`config.mk`:
```
export PLATFORM = asap7
export DESIGN_NAME = phase_sequencer
export DESIGN_NICKNAME = d
export VERILOG_FILES = /design/src/rtl/phase_seq_pkg.sv /design/src/rtl/phase_seq_adj.sv /design/src/rtl/phase_sequencer.sv
export SDC_FILE = /design/constraint.sdc
export NUM_CORES = 1
export LEC_CHECK = 0
export BUFFER_PORTS_ARGS = -buffer_cell BUFx4_ASAP7_75t_R
export CAP_MARGIN = 20
export CORE_UTILIZATION = 35
export CORNER = BC
export CTS_BUF_LIST = BUFx8_ASAP7_75t_R
export DETAILED_ROUTE_END_ITERATION = 10
export HOLD_SLACK_MARGIN = 12.0
export PLACE_DENSITY = 0.56
export SLEW_MARGIN = 15
export SYNTH_ARGS = -nofsm -noshare
export SYNTH_HDL_FRONTEND = slang
export SYNTH_SLANG_ARGS = --single-unit
```
`constraint.sdc`:
```
# times in ps, capacitances in fF
create_clock -name clk -period 180 [get_ports clk]
set_clock_uncertainty 5 [all_clocks]
set_input_delay 36 -clock clk [delete_from_list [all_inputs] [get_ports clk]]
set_output_delay 36 -clock clk [all_outputs]
set_load 1 [all_outputs]
```
`src/rtl/phase_seq_pkg.sv`:
```
`default_nettype none
////////////////////////////////////////////////////////////////////////////////
// phase_seq_pkg: shared constants, adjust-state encoding and phase decode
// rev 1.0
////////////////////////////////////////////////////////////////////////////////
package phase_seq_pkg;

  localparam logic ADJ_ADVANCE = 1'b0;
  localparam logic ADJ_RETARD  = 1'b1;

  localparam int unsigned c_NOV_DEFAULT   = 4;
  localparam int unsigned c_SYM_W_DEFAULT = 8;

  typedef enum logic [0:0] {
    ST_RUN   = 1'b0,
    ST_STALL = 1'b1
  } adj_state_e;

  typedef struct packed {
    logic max;
    logic half_or_max;
    logic first;
  } phase_dec_t;

  // With NOV = 2 the half point collapses onto the max phase.
  function automatic phase_dec_t phase_decode(input int unsigned phase,
                                              input int unsigned nov,
                                              input logic        after_adv);
    phase_dec_t  d;
    int unsigned half_ph;
    half_ph       = (nov == 32'd2) ? 32'd1 : (nov / 32'd2) - 32'd1;
    d.max         = (phase == nov - 32'd1);
    d.half_or_max = d.max || (phase == half_ph);
    d.first       = (phase == 32'd0) || (after_adv && (phase == 32'd1));
    return d;
  endfunction

endpackage
`default_nettype wire

```
`src/rtl/phase_seq_adj.sv`:
```
`default_nettype none
////////////////////////////////////////////////////////////////////////////////
// phase_seq_adj: qualifies timing-adjust requests at the wrap, rearm and stall
// rev 1.0
////////////////////////////////////////////////////////////////////////////////
module phase_seq_adj
  import phase_seq_pkg::*;
(
  input  logic clk,
  input  logic i_reset,
  input  logic i_enable,
  input  logic i_at_wrap,
  input  logic i_adj_req,
  input  logic i_adj_dir,
  output logic o_take_adv,
  output logic o_take_ret,
  output logic o_stall
);

  adj_state_e r_state;
  logic       r_armed;
  logic       w_take;

  // A request is only honoured once per assertion; rearm needs a low cycle.
  assign w_take     = i_enable & i_at_wrap & (r_state == ST_RUN) & i_adj_req & r_armed;
  assign o_take_adv = w_take & (i_adj_dir == ADJ_ADVANCE);
  assign o_take_ret = w_take & (i_adj_dir == ADJ_RETARD);
  assign o_stall    = (r_state == ST_STALL);

  always_ff @(posedge clk) begin
    if (i_reset) begin
      r_state <= ST_RUN;
      r_armed <= 1'b1;
    end else begin
      case (r_state)
        ST_RUN:   if (o_take_ret) r_state <= ST_STALL;
        ST_STALL: if (i_enable)   r_state <= ST_RUN;
        default:                  r_state <= ST_RUN;
      endcase
      if (w_take) begin
        r_armed <= 1'b0;
      end else if (!i_adj_req) begin
        r_armed <= 1'b1;
      end
    end
  end

endmodule
`default_nettype wire

```
`src/rtl/phase_sequencer.sv`:
```
`default_nettype none
////////////////////////////////////////////////////////////////////////////////
// phase_sequencer: modulo-NOV phase, symbol strobes, symbol counter and
// optional timing adjust (`define PHASE_SEQ_ADJ_EN)               rev 1.0
////////////////////////////////////////////////////////////////////////////////
module phase_sequencer
  import phase_seq_pkg::*;
#(
  parameter int unsigned NOV       = c_NOV_DEFAULT,
  parameter int unsigned PH_W      = $clog2(NOV),
  parameter int unsigned RST_PHASE = NOV - 2,
  parameter int unsigned SYM_W     = c_SYM_W_DEFAULT
) (
  input  logic             clk,
  input  logic             i_reset,
  input  logic             i_enable,
  input  logic             i_adj_req,
  input  logic             i_adj_dir,
  output logic [PH_W-1:0]  o_phase,
  output logic             o_count_max,
  output logic             o_count_half_or_max,
  output logic             o_save_shifters,
  output logic             o_stall,
  output logic [SYM_W-1:0] o_sym_cnt,
  output logic             o_adj_ack
);

  localparam logic [PH_W-1:0] c_PH_MAX = PH_W'(NOV - 1);
  localparam logic [PH_W-1:0] c_PH_RST = PH_W'(RST_PHASE);

  logic [PH_W-1:0]  r_phase;
  logic             r_count_max;
  logic             r_half_or_max;
  logic             r_save;
  logic             r_adj_ack;
  logic [SYM_W-1:0] r_sym_cnt;

  logic             w_take_adv;
  logic             w_take_ret;
  logic             w_stall;
  logic [PH_W-1:0]  w_phase_nxt;
  logic             w_after_adv;
  phase_dec_t       w_dec;

`ifdef PHASE_SEQ_ADJ_EN
  logic w_at_wrap;
  assign w_at_wrap = (r_phase == c_PH_MAX);

  phase_seq_adj u_adj (
    .clk        (clk),
    .i_reset    (i_reset),
    .i_enable   (i_enable),
    .i_at_wrap  (w_at_wrap),
    .i_adj_req  (i_adj_req),
    .i_adj_dir  (i_adj_dir),
    .o_take_adv (w_take_adv),
    .o_take_ret (w_take_ret),
    .o_stall    (w_stall)
  );
`else
  logic w_unused_adj;
  assign w_take_adv   = 1'b0;
  assign w_take_ret   = 1'b0;
  assign w_stall      = 1'b0;
  assign w_unused_adj = i_adj_req ^ i_adj_dir;
`endif

  // Strobes are decoded from the next phase so they line up with o_phase.
  always_comb begin
    w_phase_nxt = r_phase;
    w_after_adv = 1'b0;
    if (w_stall) begin
      w_phase_nxt = '0;
    end else if (w_take_adv) begin
      w_phase_nxt = PH_W'(1);
      w_after_adv = 1'b1;
    end else if (w_take_ret) begin
      w_phase_nxt = r_phase;
    end else if (r_phase == c_PH_MAX) begin
      w_phase_nxt = '0;
    end else begin
      w_phase_nxt = r_phase + PH_W'(1);
    end
    w_dec = phase_decode(32'(w_phase_nxt), NOV, w_after_adv);
  end

  always_ff @(posedge clk) begin
    if (i_reset) begin
      r_phase       <= c_PH_RST;
      r_count_max   <= 1'b0;
      r_half_or_max <= 1'b0;
      r_save        <= 1'b0;
      r_adj_ack     <= 1'b0;
      r_sym_cnt     <= '0;
    end else if (!i_enable) begin
      r_count_max   <= 1'b0;
      r_half_or_max <= 1'b0;
      r_save        <= 1'b0;
      r_adj_ack     <= 1'b0;
    end else begin
      r_phase       <= w_phase_nxt;
      r_count_max   <= w_dec.max & ~w_take_ret;
      r_half_or_max <= w_dec.half_or_max & ~w_take_ret;
      r_save        <= w_dec.first & ~w_take_ret;
      r_adj_ack     <= w_take_adv | w_take_ret;
      if (w_dec.max && !w_take_ret) begin
        r_sym_cnt <= r_sym_cnt + SYM_W'(1);
      end
    end
  end

  assign o_phase             = r_phase;
  assign o_count_max         = r_count_max;
  assign o_count_half_or_max = r_half_or_max;
  assign o_save_shifters     = r_save;
  assign o_stall             = w_stall;
  assign o_sym_cnt           = r_sym_cnt;
  assign o_adj_ack           = r_adj_ack;

endmodule
`default_nettype wire
```
==> results.toml, run 1 <==
[grt]
m4_usage = 0.0150
grt_pass1_vias = 609
grt.overflow.total = 0
grt_max_degree = 11
grtUsagem3 = 0.0716
grt-busiest-layer = "M2"
track_usage = 0.0394
grt_pass1_wl_um = 243
grtUsagem2 = 0.0776

[yosys]
synth-compound-area-share = 0.123
post_synth_and_or_nand_nor_area_fraction = 0.281
syn-instance-count = 71
yosysSeqAreaShare = 0.420
synth_comb_area_leader = "simple AND/OR/NAND/NOR gates"
ys.warnings.count = 1
ys_ff_latch = 13
avgSynthCellArea_um2 = 0.127
synth_area_um2 = 9.03
synthXorXnorAreaFrac = 0.0355
synthAdderAreaFrac = 0
synthDistinctLibCells = 24

[power]
seqPwrFrac = 0.446
p_sw_mw = 0.0565
switching_share = 0.211
p_per_area_mw_per_mm2 = 22400
peakVddDrop_mv = 9.43
pwr-share-clk = 0.429
power.share.combinational = 0.126
intPower_mw = 0.212
total_power_mw = 0.268
p_leak_nw = 7.62

[critical_path]
worstPathArrival_ps = 134
critPathSlowestCell = "DFFHQNx1"
timing_worst_setup_path_type = "register to output port"
crit_family = "buffers and inverters"
crit_required_ps = 139
endpoint_kind = "output port"
critical_path_buf_inv_count = 3
cp_max_fo = 5
worstPathCellList = "BUFx3, INVx1, BUFx4"
startpoint_type = "register"
max_stage_delay_ps = 49

[sta]
fmaxAchievable_mhz = 5730
hold_viol = 0
tns_ps = 0
rsz0062_at_grt = "no"
slew_headroom = 0.876
setup_violations = 0
tightest_slew_ps = 39.8
min_period_over_period = 0.970
final-max-slew-violation-count = 0
setup_slack_ps = 5.45
fin_crit_ps = 175

[clock_network]
cts-htree-levels = 1
clk_pin_slew_worst_paths_ps = 9
numCtsBuffers = 3
cts_root_buf = "BUFx8"
post-cts-setup-buffer-count = 0
clock_latency_ps = 33
ctsLongestPathBuffers = 2
cts_tree = "built"
postCtsResizedCells = 0
cts_hold_buf = 0
clock-sinks = 13

[floorplan]
core_um2 = 24.4
row_count = 18
start_util = 0.370
fp.dieH_um = 7.08
die_area_um2 = 50.1
ios = 20
fp.dieW_um = 7.08

[finish]
antennaDiodeCount = 0
fin_nets = 95
syn2layout_area_growth_pct = 32.6
layout-drive-gt1-share = 0.416
multiInputGateArea_um2 = 3.97
fillers = 149
register_area_um2 = 3.79

[job]
maxCapViolCount = 0

[drt]
drc_errors = 0
drtPass1Iterations = 2
m2Wirelength_um = 61
ant_nets = 0
routed_wl_um = 144
dr_wl_m4_um = 7
route.m3.wl_um = 63
vias = 623
wl_per_cell_um = 1.15
drtIter0Drc = 9
viasPerCell = 4.98

[placed_design]
portBuffers = 15
dp_hpwl_um = 112
dp_slack_ps = 10.1
gp_congestion = 0.469

[worst_hold_path]
min-delay-path-class = "primary input to register"

[outcome]
status = "finished, final reports clean"
-- cell families (layout without fill, tap and decap cells) --
family	Yosys count	after routing
other cells	1	2
simple gates	24	24
compound gates	10	10
xor+xnor	2	2
buf+inv	21	38
flops	13	13
-- cells in the mapped netlist --
cell type,count,share of area
NAND2x2,1,0.016
AND5x1,1,0.013
OR5x1,1,0.013
NOR2x1,3,0.029
OA21x2,3,0.034
DFFHQNx1,13,0.42
AND4x1,1,0.011
AO21x1,4,0.039
INVx2,1,0.0065
AO21x2,1,0.011
AND3x1,5,0.048
OAI21x1,1,0.013
AND2x4,1,0.016
AND2x2,4,0.039
TIELOx1,1,0.0048
OR3x1,2,0.019
AND5x2,1,0.032
OR4x1,3,0.034
BUFx2,3,0.024
XNOR2x2,2,0.036
OR2x2,1,0.0097
BUFx6f,2,0.032
INVx1,15,0.073
AO31x2,1,0.026
-- cell usage in the layout (no fill, tap or decap), types with 2 or more instances in the layout --
cell type	netlist	layout
AND3x1	5	5
DFFHQNx1	13	13
INVx1	15	16
OA21x2	3	3
XNOR2x2	2	2
AND2x2	4	4
OR4x1	3	3
BUFx8	0	3
NOR2x1	3	3
BUFx3	0	3
AO21x1	4	4
BUFx4	0	15
TIELOx1	1	2
OR3x1	2	2
-- registers in the layout (all words and copies together) (netlist names) --
| name | flops |
|---|---|
| o_phase | 2 |
| o_save_shifters | 1 |
| o_count_half_or_max | 1 |
| o_sym_cnt | 8 |
| o_count_max | 1 |
-- cell type report --
class / count / share of cell area
clock buffers: 3 / 0.0438
clock inverters: 1 / 0.00365
inverters: 16 / 0.0597
multi-input cells: 36 / 0.331
flip-flops and latches: 13 / 0.317
well taps: 36 / 0.0877
tie cells: 2 / 0.00731
repair buffers: 18 / 0.150
-- layer usage --
metal | vias to the layer above | share of wire
M2 | 318 | 0.42
M5 | 0 | 0.076
M4 | 16 | 0.049
M3 | 30 | 0.44
M1 | 259 | -
M7 | - | 0
M6 | 0 | 0
-- worst reg2reg max path, stage by stage, from the launching register on --
cell and delay [ps]:
DFFHQNx1 46, OR2x2 22, OR5x1 36, OR4x1 31
AO21x2 19
-- metrics by stage --
step            util  cells  hold slack, ps  cell area (µm²)
2_1_floorplan      -     72            33.0             9.07
3_3_place_gp   0.467    121            46.0             11.4
3_5_place_dp   0.467    121            46.6             11.4
4_1_cts        0.490    125            18.7             12.0
5_1_grt        0.490    125            18.5             12.0
6_report       0.490    125            19.0             12.0
-- final timing paths --
path | endpoint | slack (ps) | start | cells after the start
setup / recovery | o_phase[0] | 5 | o_phase[0]$_SDFFE_PP0P_ | 3
hold / removal | o_phase[1]$_SDFFE_PP1P_ | 19 | i_reset | 2
setup reg to reg | o_sym_cnt[7]$_SDFFE_PP0P_ | 18 | o_sym_cnt[3]$_SDFFE_PP0P_ | 4
hold reg to reg | o_sym_cnt[3]$_SDFFE_PP0P_ | 47 | o_sym_cnt[3]$_SDFFE_PP0P_ | 2
-- power by group through the flow --
stage	Clock (mW)	Sequential [mW]	Combinational, mW
CTS	0.116	0.120	0.0340
global placement	0	0.122	0.0339
global route	0.121	0.120	0.0353
floorplan	0	0.121	0.0263
finish	0.115	0.120	0.0337
detailed placement	0	0.122	0.0338
(Power assumes the default switching activity.)
==> run 2: changes to the inputs <==
--- a/config.mk
+++ b/config.mk
@@ -5,6 +5,7 @@
 export SDC_FILE = /design/constraint.sdc
 export NUM_CORES = 1
 export LEC_CHECK = 0
+export ABC_AREA = 1
 export BUFFER_PORTS_ARGS = -buffer_cell BUFx4_ASAP7_75t_R
 export CAP_MARGIN = 20
 export CORE_UTILIZATION = 35
@@ -12,7 +13,7 @@
 export CTS_BUF_LIST = BUFx8_ASAP7_75t_R
 export DETAILED_ROUTE_END_ITERATION = 10
 export HOLD_SLACK_MARGIN = 12.0
-export PLACE_DENSITY = 0.56
+export PLACE_DENSITY = 0.55
 export SLEW_MARGIN = 15
 export SYNTH_ARGS = -nofsm -noshare
 export SYNTH_HDL_FRONTEND = slang
==> run 2 against run 1 <==
  * Clock power is essentially flat
  * First-iteration DRC count shrank 89%
  * Maximum frequency grew 6.9%
  * Non-clock buffer count shrank 3
  * Via count shrank 9.5%
  * Synthesized area grew 6.3%
  * Highest routed layer unchanged
  * Synthesized cell count shrank 4.2%
  * Critical endpoint unchanged
  * Utilization shrank 1.8 points
  * Sequential share of layout area shrank 1.5 points
  * Global-route usage shrank 0.31 points
  * Worst hold slack lost 0.41 ps
  * Flip-flop and latch count is the same
==> results.toml, run 2 <==
[sta]
fmaxAchievable_mhz = 6120
min_period_over_period = 0.907
slew_headroom = 0.852
hold_viol = 0
final-max-slew-violation-count = 0
rsz0062_at_grt = "no"
tightest_slew_ps = 47.3
setup_violations = 0
fin_crit_ps = 163
tns_ps = 0

[critical_path]
worstPathArrival_ps = 122
cp_max_fo = 4
timing_worst_setup_path_type = "register to output port"
crit_required_ps = 139
endpoint_kind = "output port"
startpoint_type = "register"

[yosys]
syn-instance-count = 68
synth_area_um2 = 9.59
synth_top_area_share = 0.395
avgSynthCellArea_um2 = 0.141
ys.warnings.count = 1
yosysTopAreaCell = "DFFHQNx1"
ys_ff_latch = 13
async_flop_share = 0
synthFlopType = "DFFHQNx1"
synth_commonest_cells = "DFFHQNx1 (13), INVx1 (11), NOR2x1 (5), NOR2x2 (5)"
synth.most_common_cell = "DFFHQNx1"
yosysSeqAreaShare = 0.395
synth_area_leaders = "DFFHQNx1 (40%), NOR2x2 (7.6%), NAND2x2 (6.1%)"
synthDistinctLibCells = 25

[drt]
drtIter0Drc = 1
routed_wl_um = 138
viasPerCell = 4.59
drtPass1Iterations = 2
vias = 564
drc_errors = 0
wl_per_cell_um = 1.12
ant_nets = 0

[clock_network]
cts_root_buf = "BUFx8"
post-cts-setup-buffer-count = 0
postCtsResizedCells = 0
ctsLongestPathBuffers = 2
clock-sinks = 13
numCtsBuffers = 3
cts-htree-levels = 1
clk_pin_slew_worst_paths_ps = 10
cts_hold_buf = 0
clock_latency_ps = 33
cts_tree = "built"

[floorplan]
fp.dieH_um = 7.24
core_um2 = 26.6
ios = 20
die_area_um2 = 52.3
start_util = 0.361
row_count = 19
fp.dieW_um = 7.24

[power]
peakVddDrop_mv = 6.45
p_leak_nw = 7.34
p_per_area_mw_per_mm2 = 21500

[placed_design]
portBuffers = 15
dp_hpwl_um = 114
dp.cells = 119
gp_congestion = 0.464

[finish]
mostFrequentLayoutCells = "BUFx4 (15), DFFHQNx1 (13), INVx1 (11)"
largest_reg_flops = 8
fin_nets = 91
antennaDiodeCount = 0
syn2layout_area_growth_pct = 31.0
post-route-util = 0.473
layout-drive-gt1-share = 0.435
layout.cells.non_filler = 123
layout_commonest_cell = "BUFx4"
fillers = 149

[job]
maxCapViolCount = 0

[grt]
grt_pass1_wl_um = 230
grt.overflow.total = 0
grt_pass1_vias = 569
track_usage = 0.0363
grt_max_degree = 9

[worst_hold_path]
min-delay-path-class = "primary input to register"

[outcome]
status = "finished, final reports clean"
-- run 2: path summary, 6_finish.rpt --
kind,startpoint,endpoint,slack (ps),cells after the start
max,o_phase[0]$_SDFFE_PP0P_,o_phase[0],17,2
min,i_reset,o_sym_cnt[3]$_SDFFE_PP0P_,19,2
max reg2reg,o_sym_cnt[1]$_SDFFE_PP0P_,o_sym_cnt[5]$_SDFFE_PP0P_,31,5
min reg2reg,o_sym_cnt[3]$_SDFFE_PP0P_,o_sym_cnt[3]$_SDFFE_PP0P_,42,1
-- run 2: final cells by class --
cell class / count / area [µm²] / share of cell area
timing repair buffer: 15 / 1.53 / 0.122
tap: 38 / 1.11 / 0.0882
tie: 2 / 0.0875 / 0.00696
sequential: 13 / 3.79 / 0.302
clock inverter: 1 / 0.0583 / 0.00464
clock buffer: 3 / 0.525 / 0.0418
inverter: 15 / 0.860 / 0.0684
multi-input combinational: 36 / 4.61 / 0.367
-- run 2: cells by family (layout without fill, tap and decap cells) --
| logic type | count (synthesis) | count (layout) | synth area share |
|---|---|---|---|
| other | 1 | 2 | 0.00456 |
| AO/OA/AOI/OAI | 13 | 13 | 0.161 |
| flip-flops | 13 | 13 | 0.395 |
| AND/OR/NAND/NOR | 23 | 23 | 0.319 |
| buffers and inverters | 18 | 34 | 0.120 |
-- run 2: worst max-delay path, cell delays in order, from the launching register on --
cell	delay, ps
DFFHQNx1	55
INVx2	13
BUFx4	21
-- run 2: power by group --
group / leakage [nW] / internal [mW] / switching, mW / total (mW)
sequential: 2.09 / 0.115 / 0.00563 / 0.121
combinational: 4.76 / 0.0154 / 0.0167 / 0.0321
clock: 0.489 / 0.0771 / 0.0406 / 0.118
-- run 2: per-layer routing --
| layer | routed length, µm | up-vias | global-route usage |
|---|---|---|---|
| M2 | 57 | 286 | 0.0728 |
| M5 | 12 | 0 | 0.0282 |
| M1 | - | 240 | - |
| M7 | 0 | - | 0 |
| M4 | 11 | 15 | 0.0203 |
| M6 | 0 | 0 | 0 |
| M3 | 57 | 23 | 0.0608 |
-- run 2: per-stage QoR --
step | cell area [µm²] | setup slack, ps | power, mW | hold WS (ps)
global placement | 12.0 | 26.5 | 0.156 | 40.7
detailed placement | 12.0 | 25.1 | 0.156 | 40.9
CTS | 12.6 | 16.2 | 0.273 | 18.3
global route | 12.6 | 13.5 | 0.278 | 19.0
finish | 12.6 | 16.7 | 0.271 | 18.6
floorplan | 9.64 | 32.3 | 0.146 | 34.0
==> run 3: changes to the inputs <==
--- a/config.mk
+++ b/config.mk
@@ -8,12 +8,12 @@
 export ABC_AREA = 1
 export BUFFER_PORTS_ARGS = -buffer_cell BUFx4_ASAP7_75t_R
 export CAP_MARGIN = 20
-export CORE_UTILIZATION = 35
+export CORE_UTILIZATION = 45
 export CORNER = BC
 export CTS_BUF_LIST = BUFx8_ASAP7_75t_R
 export DETAILED_ROUTE_END_ITERATION = 10
 export HOLD_SLACK_MARGIN = 12.0
-export PLACE_DENSITY = 0.55
+export PLACE_DENSITY = 0.68
 export SLEW_MARGIN = 15
 export SYNTH_ARGS = -nofsm -noshare
 export SYNTH_HDL_FRONTEND = slang
==> run 3 against run 2 <==
  * Die area fell by 16%
  * Global-route usage increased by 0.58 points
  * Cell count down 4.1%
  * Sequential power hardly changed
  * Register-to-register slack hardly changed
  * Sequential share of layout area increased by 0.21 points
  * Power grew 0.23%
  * First-iteration DRC count grew to 9.0 times the previous value
  * Utilization is 16 points higher
  * Non-clock buffer count grew 1
  * Critical path type unchanged
==> results.toml, run 3 (same netlist as run 2, synthesis figures left out) <==
[critical_path]
rr_endpoint = "o_sym_cnt[7]$_SDFFE_PP0P_"
worstPathArrival_ps = 122
r2r_setup_slack_ps = 32
startpoint_type = "register"
worstReg2RegStart = "o_phase[0]$_SDFFE_PP0P_"
cp_max_fo = 4
ff2ff_path_depth = 6
endpoint_kind = "output port"
crit_required_ps = 139
timing_worst_setup_path_type = "register to output port"

[floorplan]
start_util = 0.484
core_um2 = 19.8
die_area_um2 = 43.8
ios = 20
fp.dieH_um = 6.62
row_count = 16
fp.dieW_um = 6.62

[placed_design]
gp_congestion = 0.484
portBuffers = 15
dp_hpwl_um = 106

[drt]
drtIter0Drc = 9
drtPass1Iterations = 2
wl_per_cell_um = 1.08
drc_errors = 0
vias = 544
ant_nets = 0
viasPerCell = 4.61
routed_wl_um = 127

[sta]
min_period_over_period = 0.905
hold_viol = 0
setup_violations = 0
tightest_slew_ps = 48.1
final-max-slew-violation-count = 0
fin_crit_ps = 163
tns_ps = 0
rsz0062_at_grt = "no"
slew_headroom = 0.850
fmaxAchievable_mhz = 6140

[grt]
grt_pass1_vias = 556
grt.overflow.total = 0
grt_pass1_wl_um = 226
track_usage = 0.0421
grt_max_degree = 9

[worst_hold_path]
hold_depth = 2
min_from = "i_reset"
min-delay-path-class = "primary input to register"
holdPathEnd = "o_count_half_or_max$_SDFF_PP0_"

[finish]
fin_nets = 92
layout-drive-gt1-share = 0.442
mostFrequentLayoutCells = "BUFx4 (15), DFFHQNx1 (13), INVx1 (11)"
largest_reg_flops = 8
layout_commonest_cell = "BUFx4"
antennaDiodeCount = 0
syn2layout_area_growth_pct = 30.1

[clock_network]
clock-sinks = 13
numCtsBuffers = 3
postCtsResizedCells = 0
cts_root_buf = "BUFx8"
post-cts-setup-buffer-count = 0
ctsLongestPathBuffers = 2
cts_tree = "built"
clk_pin_slew_worst_paths_ps = 10
clock_latency_ps = 33
cts_hold_buf = 0
cts-htree-levels = 1

[power]
total_power_mw = 0.271
p_per_area_mw_per_mm2 = 21700
peakVddDrop_mv = 5.35
p_leak_nw = 7.47

[outcome]
status = "finished, final reports clean"

[job]
maxCapViolCount = 0
[run 3: cell types whose count changed in the layout (fill, tap and decap cells not counted), sizes merged]
cell	before	now
BUF	18	19
[run 3: worst max-delay path, stage by stage, from the launching register on]
cell and delay [ps]:
DFFHQNx1 55, INVx2 13, BUFx4 21
[run 3: per-stage QoR]
stage | util | worst slack [ps] | instance area (µm²) | instances | hold WS [ps]
2_1_floorplan | - | 32.3 | 9.64 | 69 | 34.0
3_3_place_gp | 0.600 | 27.2 | 11.9 | 114 | 40.7
3_5_place_dp | 0.600 | 26.7 | 11.9 | 114 | 41.6
4_1_cts | 0.629 | 17.1 | 12.5 | 118 | 19.1
5_1_grt | 0.629 | 14.0 | 12.5 | 118 | 20.0
6_report | 0.629 | 17.1 | 12.5 | 118 | 19.3
[run 3: worst max path at each step]
stage / slack, ps / startpoint / depth (start not counted) / end
after global placement: 27 / i_enable / 7 / o_sym_cnt[7]$_SDFFE_PP0P_
after detailed placement: 27 / i_enable / 7 / o_sym_cnt[7]$_SDFFE_PP0P_
after global routing: 14 / o_phase[0]$_SDFFE_PP0P_ / 2 / o_phase[0]
after CTS: 17 / o_phase[0]$_SDFFE_PP0P_ / 2 / o_phase[0]
final: 17 / o_phase[0]$_SDFFE_PP0P_ / 2 / o_phase[0]
after floorplan: 32 / o_sym_cnt[1]$_SDFFE_PP0P_ / 5 / o_sym_cnt[5]$_SDFFE_PP0P_
[run 3: cell type report]
class / instances / area, µm²
Tap cell: 32 / 0.933
Fill cell: 109 / 7.35
Sequential cell: 13 / 3.79
Timing Repair Buffer: 16 / 1.62
Clock buffer: 3 / 0.525
Clock inverter: 1 / 0.0583
Multi-Input combinational cell: 36 / 4.61
Tie cell: 2 / 0.0875
Inverter: 15 / 0.860
[run 3: where the power goes]
group          switching, mW  internal (mW)  total [mW]  leakage [nW]
sequential           0.00511          0.115       0.120          2.09
combinational         0.0173         0.0161      0.0335          4.89
clock                 0.0404         0.0771       0.117         0.489
total                 0.0628          0.208       0.271          7.47
[run 3: metal layers]
layer  GRT usage  wire length, µm  share of wire
M2        0.0891               53           0.42
M3        0.0696               52           0.41
M4        0.0265               13           0.10
M5        0.0251                8          0.063
M6             0                0              0
M7             0                0              0
